`src/rtl/reg_desloc_universal.sv`:
```
// ---------------------------------------------------------------------------
// reg_desloc_universal
//
// Purpose:
//   WIDTH-bit universal shift register sitting between the register file and
//   the serial/display datapath.  In IDLE the 2-bit mode select performs a
//   parallel load, a single shift, an OR-merge or a hold every clock.  A
//   "shift N positions" command (start/amount) is executed by a small FSM
//   that shifts once per clock using the direction/rotate settings captured
//   when the command was accepted, then pulses done for one cycle.
//
// Ports:
//   clk        - system clock, all state changes on the rising edge
//   rst_n      - synchronous reset, active-low
//   ch         - IDLE mode: 00 load, 01 single shift, 10 OR-merge, 11 hold
//   dir        - 0 = shift right (toward bit 0), 1 = shift left
//   rot        - 1 = rotate (outgoing bit re-enters), 0 = fill with serial_in
//   serial_in  - fill bit for non-rotating shifts
//   load_val   - parallel load data (ch = 00)
//   or_val     - OR-merge operand (ch = 10)
//   start      - request a multi-step shift of `amount` positions
//   amount     - number of positions for a start command
//   q          - register contents
//   serial_out - bit currently leaving the register (combinational)
//   busy       - high while a multi-step shift is in progress
//   done       - one-cycle pulse when a start command completes
// ---------------------------------------------------------------------------
module reg_desloc_universal #(
    parameter int WIDTH = 8,
    parameter int AMT_W = 4
) (
    input  logic             clk,
    input  logic             rst_n,
    input  logic [1:0]       ch,
    input  logic             dir,
    input  logic             rot,
    input  logic             serial_in,
    input  logic [WIDTH-1:0] load_val,
    input  logic [WIDTH-1:0] or_val,
    input  logic             start,
    input  logic [AMT_W-1:0] amount,
    output logic [WIDTH-1:0] q,
    output logic             serial_out,
    output logic             busy,
    output logic             done
);

    typedef enum logic [1:0] {
        ST_IDLE     = 2'd0,
        ST_SHIFTING = 2'd1,
        ST_DONE     = 2'd2
    } state_t;

    state_t             r_state;
    state_t             w_nextState;
    logic [AMT_W-1:0]   r_count;
    logic               r_dir;
    logic               r_rot;
    logic [WIDTH-1:0]   r_q;
    logic               w_effDir;

    // One-position shift; the fill bit is either the bit falling off the
    // far end (rotate) or the serial input.
    function automatic logic [WIDTH-1:0] shiftOnce(
        input logic [WIDTH-1:0] val,
        input logic             d,
        input logic             r,
        input logic             s
    );
        logic fillBit;
        if (d) begin
            fillBit   = r ? val[WIDTH-1] : s;
            shiftOnce = {val[WIDTH-2:0], fillBit};
        end else begin
            fillBit   = r ? val[0] : s;
            shiftOnce = {fillBit, val[WIDTH-1:1]};
        end
    endfunction

    // State register.
    always_ff @(posedge clk) begin
        if (!rst_n) begin
            r_state <= ST_IDLE;
        end else begin
            r_state <= w_nextState;
        end
    end

    // Next-state logic.  A zero-length command skips SHIFTING entirely;
    // the last shift happens on the edge where the counter reads 1.
    always_comb begin
        w_nextState = r_state;
        case (r_state)
            ST_IDLE: begin
                if (start) begin
                    w_nextState = (amount != '0) ? ST_SHIFTING : ST_DONE;
                end
            end
            ST_SHIFTING: begin
                if (r_count == AMT_W'(1)) begin
                    w_nextState = ST_DONE;
                end
            end
            ST_DONE: begin
                w_nextState = ST_IDLE;
            end
            default: begin
                w_nextState = ST_IDLE;
            end
        endcase
    end

    // Output decode.  serial_out follows the live dir in IDLE and the
    // captured dir while a command owns the register.
    always_comb begin
        busy       = (r_state == ST_SHIFTING);
        done       = (r_state == ST_DONE);
        w_effDir   = (r_state == ST_IDLE) ? dir : r_dir;
        serial_out = w_effDir ? r_q[WIDTH-1] : r_q[0];
    end

    // Datapath: register contents, command counter and captured settings.
    // start wins over ch in IDLE and leaves q untouched on the accept edge.
    always_ff @(posedge clk) begin
        if (!rst_n) begin
            r_q     <= '0;
            r_count <= '0;
            r_dir   <= 1'b0;
            r_rot   <= 1'b0;
        end else begin
            case (r_state)
                ST_IDLE: begin
                    if (start) begin
                        r_dir   <= dir;
                        r_rot   <= rot;
                        r_count <= amount;
                    end else begin
                        case (ch)
                            2'b00:   r_q <= load_val;
                            2'b01:   r_q <= shiftOnce(r_q, dir, rot, serial_in);
                            2'b10:   r_q <= r_q | or_val;
                            default: r_q <= r_q;
                        endcase
                    end
                end
                ST_SHIFTING: begin
                    r_q     <= shiftOnce(r_q, r_dir, r_rot, serial_in);
                    r_count <= r_count - 1'b1;
                end
                default: begin
                    r_q <= r_q;
                end
            endcase
        end
    end

    assign q = r_q;

endmodule

```
`config.mk`:
```
export PLATFORM = asap7
export DESIGN_NAME = reg_desloc_universal
export DESIGN_NICKNAME = d
export VERILOG_FILES = /design/src/rtl/reg_desloc_universal.sv
export SDC_FILE = /design/constraint.sdc
export NUM_CORES = 1
export LEC_CHECK = 0
export BUFFER_PORTS_ARGS = -buffer_cell BUFx2_ASAP7_75t_R
export CAP_MARGIN = 20
export CORE_UTILIZATION = 58
export CORNER = TC
export CTS_CLUSTER_SIZE = 28
export DETAILED_ROUTE_END_ITERATION = 8
export MAX_ROUTING_LAYER = M5
export PLACE_DENSITY = 0.86
export SLEW_MARGIN = 20
export SYNTH_ARGS = -nofsm -noshare
export SYNTH_HDL_FRONTEND = slang
export SYNTH_SLANG_ARGS = --single-unit
```
`constraint.sdc`:
```
# times in ps, capacitances in fF
create_clock -name clk -period 740 [get_ports clk]
set_clock_uncertainty 10 [all_clocks]
set_input_delay 148 -clock clk [delete_from_list [all_inputs] [get_ports clk]]
set_output_delay 148 -clock clk [all_outputs]
set_load 3 [all_outputs]
```
-- Yosys cells after proc, flatten, opt, wreduce, memory -nomap -nowiden
Index checks and enable logic that the tools add are counted.
- output and inout bits: 11
- input bits: 28
- bits in registers: 16
- logic and storage cells: 41
- bitwise operators: 1
- reduce and logical (&&, ||, !) cells: 8
- mux-type cells: 17
- eq/ne operators: 9
- add/sub/neg operators: 1
- operator list (kind ; number):
    $mux W8 ; 3
    $pmux W8 S3 ; 1
    $pmux W8 S2 ; 1
    $or A8 B8 Y8 ; 1
    $pmux W4 S2 ; 1
    $mux W1 ; 6
    $mux W2 ; 3
    $reduce_and A2 Y1 ; 3
    $eq A2 B1 Y1 const B ; 2
    $eq A2 B2 Y1 const B ; 2
    $eq A4 B1 Y1 const B ; 1
    $logic_not A2 Y1 ; 2
    $mux W4 ; 1
    $ne A2 B2 Y1 const B ; 2
    $ne A4 B1 Y1 const B ; 1
    $pmux W2 S2 ; 1
    $reduce_bool A4 Y1 ; 1
    $sub A4 B1 Y4 const B ; 1
    $reduce_and A3 Y1 ; 1
    $ne A2 B1 Y1 const B ; 1
    $reduce_bool A2 Y1 ; 1

-- Depth between registers and ports, before layout
Gate-level depths: netlist of run 1.
- word-level depth: 5
- depth in mapped cells: 7
- mapped depth without buffers: 6

-- Worst setup path after synthesis of run 1
OpenSTA, ideal clock, no wires.
- path type: input to output
- start: input port dir
- end: output port serial_out
- arrival: 267.7 ps
- path slack: 314.3 ps
- stages: 6
- buffers on the path: 2
- required time: 582.0 ps
- cell sequence: BUFx4f BUFx4f INVx1 AO21x1 NOR2x1 AOI21x1
- longest elaborated chain between the ends: 2
- RTL lines (what ; line ; text):
    from (decl) ; 35 ; input logic dir,
    $mux W1 ; 118 ; w_effDir = (r_state == ST_IDLE) ? dir : r_dir;
    $mux W1 ; 119 ; serial_out = w_effDir ? r_q[WIDTH-1] : r_q[0];
    to (decl) ; 43 ; output logic serial_out,
Every way passes these cells.

-- Worst setup path in the final report of run 1
Ends and elaborated chain as after synthesis.

==> results of run 1 <==
-- worst max path at each step --
stage	to	slack, ps	depth (start not counted)
after floorplan	serial_out	314	6
after global placement	serial_out	291	6
after detailed placement	serial_out	287	6
after CTS	serial_out	286	6
after global routing	serial_out	278	6
final	serial_out	285	6
-- report_power, final --
group / total (W) / switching (W) / leakage, nW / internal [W]
Sequential: 0.0000361 / 0.00000538 / 3.62 / 0.0000307
Combinational: 0.0000403 / 0.0000208 / 14.6 / 0.0000195
Clock: 0.0000155 / 0.00000885 / 0.341 / 0.00000665
-- registers in the layout, summed over array words and instances (netlist names) --
signal / flops
r_count: 4
r_dir: 1
r_state: 2
q: 8
r_rot: 1
-- area by class of cell --
type / count / area (sq um)
Fill cell: 188 / 9.71
Timing Repair Buffer: 38 / 2.77
Sequential cell: 16 / 4.67
Tap cell: 42 / 1.22
Multi-Input combinational cell: 124 / 12.8
Clock buffer: 4 / 0.335
Inverter: 23 / 1.25
-- per-stage QoR --
stage | instances | util | area, sq um | power [W]
final | 247 | 0.704 | 23.1 | 0.0000919
after floorplan | 173 | - | 19.8 | 0.0000695
after detailed placement | 243 | 0.693 | 22.7 | 0.0000770
after global placement | 243 | 0.693 | 22.7 | 0.0000764
after CTS | 247 | 0.704 | 23.1 | 0.0000916
after global routing | 247 | 0.704 | 23.1 | 0.0000943
-- per-layer routing --
metal  routed length, microns  GRT usage  up-vias
M3                        239      0.210      152
M1                          -          -      704
M6                          0          -        0
M4                         56     0.0229       25
M2                        159      0.216      959
M5                         18     0.0252        0
M7                          0          -        -
-- cells in the final DEF, fill, tap and decap left out, drive strengths merged --
cell    instances
AND2            8
AND3            4
AND4            2
AND5            1
AO21           15
AO221           5
AO32            7
AOI21           1
AOI211          1
AOI221          1
BUF            42
DFFHQN         16
INV            23
NAND2          15
NOR2           10
NOR3            1
OA21            8
OA211          26
OAI21           2
OR3            10
OR4             7
-- logic make-up (layout without fill, tap and decap cells) --
kind of cell / count (synthesis) / after routing / share of synthesized area
buffers and inverters: 33 / 65 / 0.116
AO/OA/AOI/OAI: 66 / 66 / 0.376
flip-flops: 16 / 16 / 0.236
AND/OR/NAND/NOR: 58 / 58 / 0.272
-- worst reg2reg max path, stage delays in order, from the launching register on --
cell,delay [ps]
DFFHQNx1,93
INVx5,19
NAND2x2,36
INVx4,23
OA211x2,41
OR4x1,38
OA211x2,36
==> impl_metrics.ini, run 1 <==
[clock_network]
cts_setup_buffers = 0
holdBufCountCts = 0
root_buffer = BUFx2
cts_tree = built
clkTransAtPathRegs_ps = 30
cts_max_level = 1
numClockSinks = 16
cts_buffer_depth = 2
clock_latency_ps = 45
cts_resized = 0
numCtsBuffers = 3

[yosys]
synthesis.nets = 201
synth.most_common_cell = OA211x2
synth_top_area_share = 0.236
synth.distinct_cells = 28
ys.flop_type = DFFHQNx1
ys_async_sr_fraction = 0
synth_commonest_cells = 26 x OA211x2, 16 x DFFHQNx1, 15 x AO21x1
syn_avg_cell_area_sq_um = 0.114
syn_inst = 173
ys_ff_latch = 16
synth_warnings = 1
yosysSeqAreaShare = 0.236
synth_area_leader_cell = DFFHQNx1
ys_top_cells_by_area = DFFHQNx1 24%, OA211x2 15%, AO21x1 6.6%, NAND2x1 6.2%, NOR2x1 4.4%
synth_area_sq_um = 19.8

[placement]
portBuffers = 38
hpwl_microns = 359
dp_slack_ps = 287
routabilityCongestion = 0.559

[die]
start_util = 0.603
fp.dieH_microns = 7.84
io_pins = 39
dieArea_sq_um = 61.4
rows = 21
core_sq_um = 32.8
fp.dieW_microns = 7.84

[layout]
antenna_cells = 0
drive_above_1_share = 0.473
synthToLayoutAreaGrowth_pct = 16.7
final_nets = 234

[worst_hold_path]
hp-start = r_count[3]$_SDFFE_PN0P_
holdPathEnd = r_count[3]$_SDFFE_PN0P_
holdCritPathClass = flop to flop
min_path_cells = 1

[global_route]
grt_pass1_wl_microns = 779
grt_max_degree = 18
gr-total-overflow = 0
grt_pass1_vias = 1790
gr-usage-all-layers = 0.128

[critical_path]
crit_chain = BUFx2, INVx1, AO21x1, NOR2x1, AOI21x1, BUFx2
critical-path-max-stage-delay_ps = 42
crit_family = buffers and inverters
cp-start-kind = primary input
critical_path_class = primary input to output port
arrival_ps = 297
rr_worst_depth = 6
crit_path_frequent_cell = BUFx2
endpoint_kind = output port
cp_data_required_time_ps = 582
cp_max_fo = 17
r2r_end = q[1]$_SDFFE_PN0P_
cp_slowest_cell = BUFx2
worstSetupStartpoint = dir
worstPathBufferInverterCount = 3
regToRegSetupSlack_ps = 445
reg2reg_from = r_state[0]$_SDFFE_PN0P_

[sta]
setup-tns-final_ps = 0
fmax_ghz = 2.20
min_period_ps = 455
setup_ws_ps = 285
setup_viol = 0
holdWs_ps = 56.1
layout_worst_path_cycle_share = 0.614
worst_slew_pin_slew_ps = 90.6
drv_slew = 0
grt_setup_unrepaired = false
finalHoldViolations = 0
timing.slew.headroom = 0.717

[routing]
vias = 1840
totalWireLength_microns = 475
avgRoutedWirePerCell_microns = 1.92
drt-pass1-iter-count = 4
viasPerCell = 7.45
drt_drc_violations_left = 0
postRouteAntennaNets = 0
first_iter_violations = 34

[run_status]
outcome = completed

[pwr]
irDropWorstVdd_uv = 2590
power_density_mw_per_mm2 = 3990
p_leak_nw = 18.6

[job]
cap_violations = 0
(Power assumes the default switching activity.)
==> run 2, diff against run 1 <==
CORE_UTILIZATION = 54   (was 58)
PLACE_DENSITY = 0.81   (was 0.86)
clock period = 440 ps   (was 740 ps; I/O delays follow)
==> impl_metrics.ini, run 2 (synthesized netlist as in run 1, its figures left out) <==
[run_status]
outcome = completed

[die]
fp.dieH_microns = 8.05
io_pins = 39
fp.dieW_microns = 8.05
core_sq_um = 35.6
dieArea_sq_um = 64.8
start_util = 0.555
rows = 22

[global_route]
grt_pass1_wl_microns = 795
grt_max_degree = 18
gr-usage-all-layers = 0.123
gr-total-overflow = 0
grt_pass1_vias = 1788

[pwr]
irDropWorstVdd_uv = 1890
power_density_mw_per_mm2 = 6500
power_w = 0.000149
p_leak_nw = 18.4

[critical_path]
endpoint_kind = output port
arrival_ps = 267
cp-start-kind = flop
critical-path-max-stage-delay_ps = 89
critical_path_class = flop to output port
cp_data_required_time_ps = 342
cp_max_fo = 9
cp_slowest_cell = DFFHQNx1
crit_chain = NAND2x1, INVx1, AO21x1, NOR2x1, AOI21x1, BUFx2

[routing]
drt_drc_violations_left = 0
first_iter_violations = 42
viasPerCell = 7.47
drt-pass1-iter-count = 4
vias = 1853
m4_length_microns = 52
avgRoutedWirePerCell_microns = 1.98
totalWireLength_microns = 490
wl_m3_microns = 243
postRouteAntennaNets = 0
m2Wirelength_microns = 170

[layout]
drive_above_1_share = 0.471
synthToLayoutAreaGrowth_pct = 16.4
largest_reg_flops = 8
multi_input_area_sq_um = 12.8
antenna_cells = 0
fillers = 220
layout_common_cells = 41 x BUFx2, 26 x OA211x2, 16 x DFFHQNx1
final_nets = 234
seq_area_sq_um = 4.67
layout_commonest_cell = BUFx2

[clock_network]
holdBufCountCts = 0
root_buffer = BUFx2
cts_buffer_depth = 2
cts_max_level = 1
cts_resized = 0
clock_latency_ps = 45
numClockSinks = 16
cts_tree = built
numCtsBuffers = 3
cts_setup_buffers = 0
clkTransAtPathRegs_ps = 30

[placement]
routabilityCongestion = 0.590
portBuffers = 38
hpwl_microns = 371

[sta]
timing.slew.headroom = 0.719
worst_slew_pin_slew_ps = 89.8
fmax_ghz = 2.74
layout_worst_path_cycle_share = 0.828
finalHoldViolations = 0
grt_setup_unrepaired = false
drv_slew = 0
min_period_ps = 364
setup_viol = 0
setup-tns-final_ps = 0

[worst_hold_path]
holdCritPathClass = flop to flop

[job]
cap_violations = 0
run 2: cell types whose count changed in the layout (fill, tap and decap cells not counted), sizes merged:
cell	before	now
BUF	42	41
run 2: final cells by class:
cell class	instances	share of cell area
repair buffers	38	0.120
multi-input cells	124	0.557
well taps	44	0.0558
inverters	23	0.0545
flip-flops and latches	16	0.203
clock buffers	3	0.00951
run 2: through the flow:
stage,cells,util,setup WS (ps),instance area [sq um],hold slack (ps)
3_3_place_gp,245,0.640,105,22.8,54.7
6_report,248,0.646,75.5,23.0,57.4
3_5_place_dp,245,0.640,104,22.8,56.9
4_1_cts,248,0.646,73.9,23.0,57.7
5_1_grt,248,0.646,61.6,23.0,60.8
2_1_floorplan,173,-,134,19.8,52.1
run 2: worst paths after layout:
| check | from | to | slack (ps) | cells after the start |
|---|---|---|---|---|
| min reg2reg | r_count[3]$_SDFFE_PN0P_ | r_count[3]$_SDFFE_PN0P_ | 57 | 1 |
| max reg2reg | r_state[0]$_SDFFE_PN0P_ | q[1]$_SDFFE_PN0P_ | 142 | 6 |
| max | r_state[0]$_SDFFE_PN0P_ | serial_out | 76 | 6 |
| min | r_count[3]$_SDFFE_PN0P_ | r_count[3]$_SDFFE_PN0P_ | 57 | 1 |
run 2: where the power goes:
group	leakage (nW)	internal (W)	switching, W
Sequential	3.62	0.0000516	0.00000892
Combinational	14.6	0.0000329	0.0000352
Clock	0.205	0.00000712	0.0000138
run 2: metal layers:
layer | vias up | part of all wire | GRT usage
M1 | 703 | - | -
M2 | 970 | 0.35 | 0.200
M7 | - | 0 | -
M5 | 0 | 0.049 | 0.0330
M3 | 151 | 0.50 | 0.194
M6 | 0 | 0 | -
M4 | 29 | 0.11 | 0.0296
run 2: worst max-delay path, delay by kind of cell (launching register included):
family / cells / cell delay, ps
flip-flops: 1 / 89
AND/OR/NAND/NOR: 2 / 44
AO/OA/AOI/OAI: 2 / 41
buffers and inverters: 2 / 49
==> run 3, diff against run 2 <==
clock period = 340 ps   (was 440 ps; I/O delays follow)
==> impl_metrics.ini, run 3 (synthesized netlist as in run 1, its figures left out) <==
[global_route]
grt_max_degree = 18
grt_pass1_vias = 1785
grt_pass1_wl_microns = 783
gr-total-overflow = 0
gr-usage-all-layers = 0.118

[pwr]
power_w = 0.000205
power_density_mw_per_mm2 = 8550
irDropWorstVdd_uv = 2790
p_leak_nw = 19.9

[sta]
min_period_ps = 330
timing.slew.headroom = 0.785
holdWs_ps = 42.6
worst_slew_pin_slew_ps = 68.8
finalHoldViolations = 0
setup-tns-final_ps = 0
fmax_ghz = 3.03
setup_viol = 0
grt_setup_unrepaired = false
drv_slew = 0
layout_worst_path_cycle_share = 0.971

[clock_network]
clock_latency_ps = 45
cts_tree = built
clkTransAtPathRegs_ps = 32
root_buffer = BUFx2
numCtsBuffers = 3
cts_max_level = 1
numClockSinks = 16
cts_buffer_depth = 2

[critical_path]
cp_data_required_time_ps = 262
critical_path_class = flop to output port
endpoint_kind = output port
crit_end = serial_out
critical-path-max-stage-delay_ps = 82
crit_chain = NAND2x1, INVx1, AO21x1, NOR2x1, AOI21x1, BUFx2
arrival_ps = 252
r2r_end = q[2]$_SDFFE_PN0P_
reg2reg_from = r_state[1]$_SDFFE_PN0P_
cp_max_fo = 5
worstSetupStartpoint = r_state[0]$_SDFFE_PN0P_
regToRegSetupSlack_ps = 54
cp-start-kind = flop
cp_slowest_cell = DFFHQNx2
rr_worst_depth = 6

[run_status]
outcome = completed

[routing]
first_iter_violations = 87
viasPerCell = 7.28
postRouteAntennaNets = 0
drt-pass1-iter-count = 4
drt_drc_violations_left = 0
vias = 1879
avgRoutedWirePerCell_microns = 1.89
totalWireLength_microns = 488
wl_m3_microns = 237
m4_length_microns = 49
m2Wirelength_microns = 176

[layout]
seq_area_sq_um = 4.69
multi_input_area_sq_um = 12.8
drive_above_1_share = 0.505
final_util = 0.672
largest_reg_flops = 8
final_nets = 243
antenna_cells = 0
layout_common_cells = 41 x BUFx2, 26 x OA211x2, 15 x AO21x1
layout_commonest_cell = BUFx2
fillers = 204
synthToLayoutAreaGrowth_pct = 21.1

[die]
rows = 22
fp.dieH_microns = 8.05
io_pins = 39
fp.dieW_microns = 8.05
start_util = 0.555
dieArea_sq_um = 64.8
core_sq_um = 35.6

[placement]
routabilityCongestion = 0.554
hpwl_microns = 369
portBuffers = 38

[worst_hold_path]
holdCritPathClass = primary input to flop
hp-start = rot

[job]
cap_violations = 0
-- run 3: critical path, delay by kind of cell (launching register included) --
kind / cells / cell delay [ps]
flip-flops: 1 / 82
buffers and inverters: 2 / 47
AND/OR/NAND/NOR: 2 / 37
AO/OA/AOI/OAI: 2 / 41
-- run 3: worst min-delay path by stage --
stage,endpoint,slack (ps),cells past startpoint
floorplan,r_count[3]$_SDFFE_PN0P_,52,1
global placement,r_count[3]$_SDFFE_PN0P_,55,1
detailed placement,r_count[3]$_SDFFE_PN0P_,57,1
CTS,r_rot$_SDFFE_PN0P_,43,2
global route,r_rot$_SDFFE_PN0P_,42,2
finish,r_rot$_SDFFE_PN0P_,43,2
-- run 3: final cells by class --
class | instances | share of cell area
inverter | 23 | 0.0524
multi-input combinational | 124 | 0.535
timing repair buffer | 47 | 0.149
tap | 44 | 0.0536
clock buffer | 4 | 0.0140
sequential | 16 | 0.196
-- run 3: timing repair --
item / CTS / global route
endpoints found under the setup margin: 1 / 1
gates resized for setup: 2 / 0
setup buffers: 0 / 5
hold buffers: 0 / 0
-- run 3: where the power goes --
group | switching (W) | internal (W) | total [W]
Clock | 0.0000196 | 0.0000145 | 0.0000341
Sequential | 0.0000110 | 0.0000669 | 0.0000780
Combinational | 0.0000470 | 0.0000456 | 0.0000926
Total | 0.0000776 | 0.000127 | 0.000205
-- run 3: stage by stage --
step / setup WS, ps / std cells / instance area [sq um]
final: 9.73 / 258 / 23.9
after global routing: 1.63 / 258 / 23.9
after CTS: 3.27 / 253 / 23.5
after detailed placement: 49.8 / 249 / 23.1
after global placement: 51.1 / 249 / 23.1
after floorplan: 74.3 / 173 / 19.8
-- run 3: layer usage --
metal  GRT usage  part of all wire  vias up
M1             -                 -      722
M2         0.206              0.36      967
M3         0.182              0.49      159
M4        0.0170              0.10       31
M5        0.0330             0.049        0
M6             -                 0        0
M7             -                 0        -
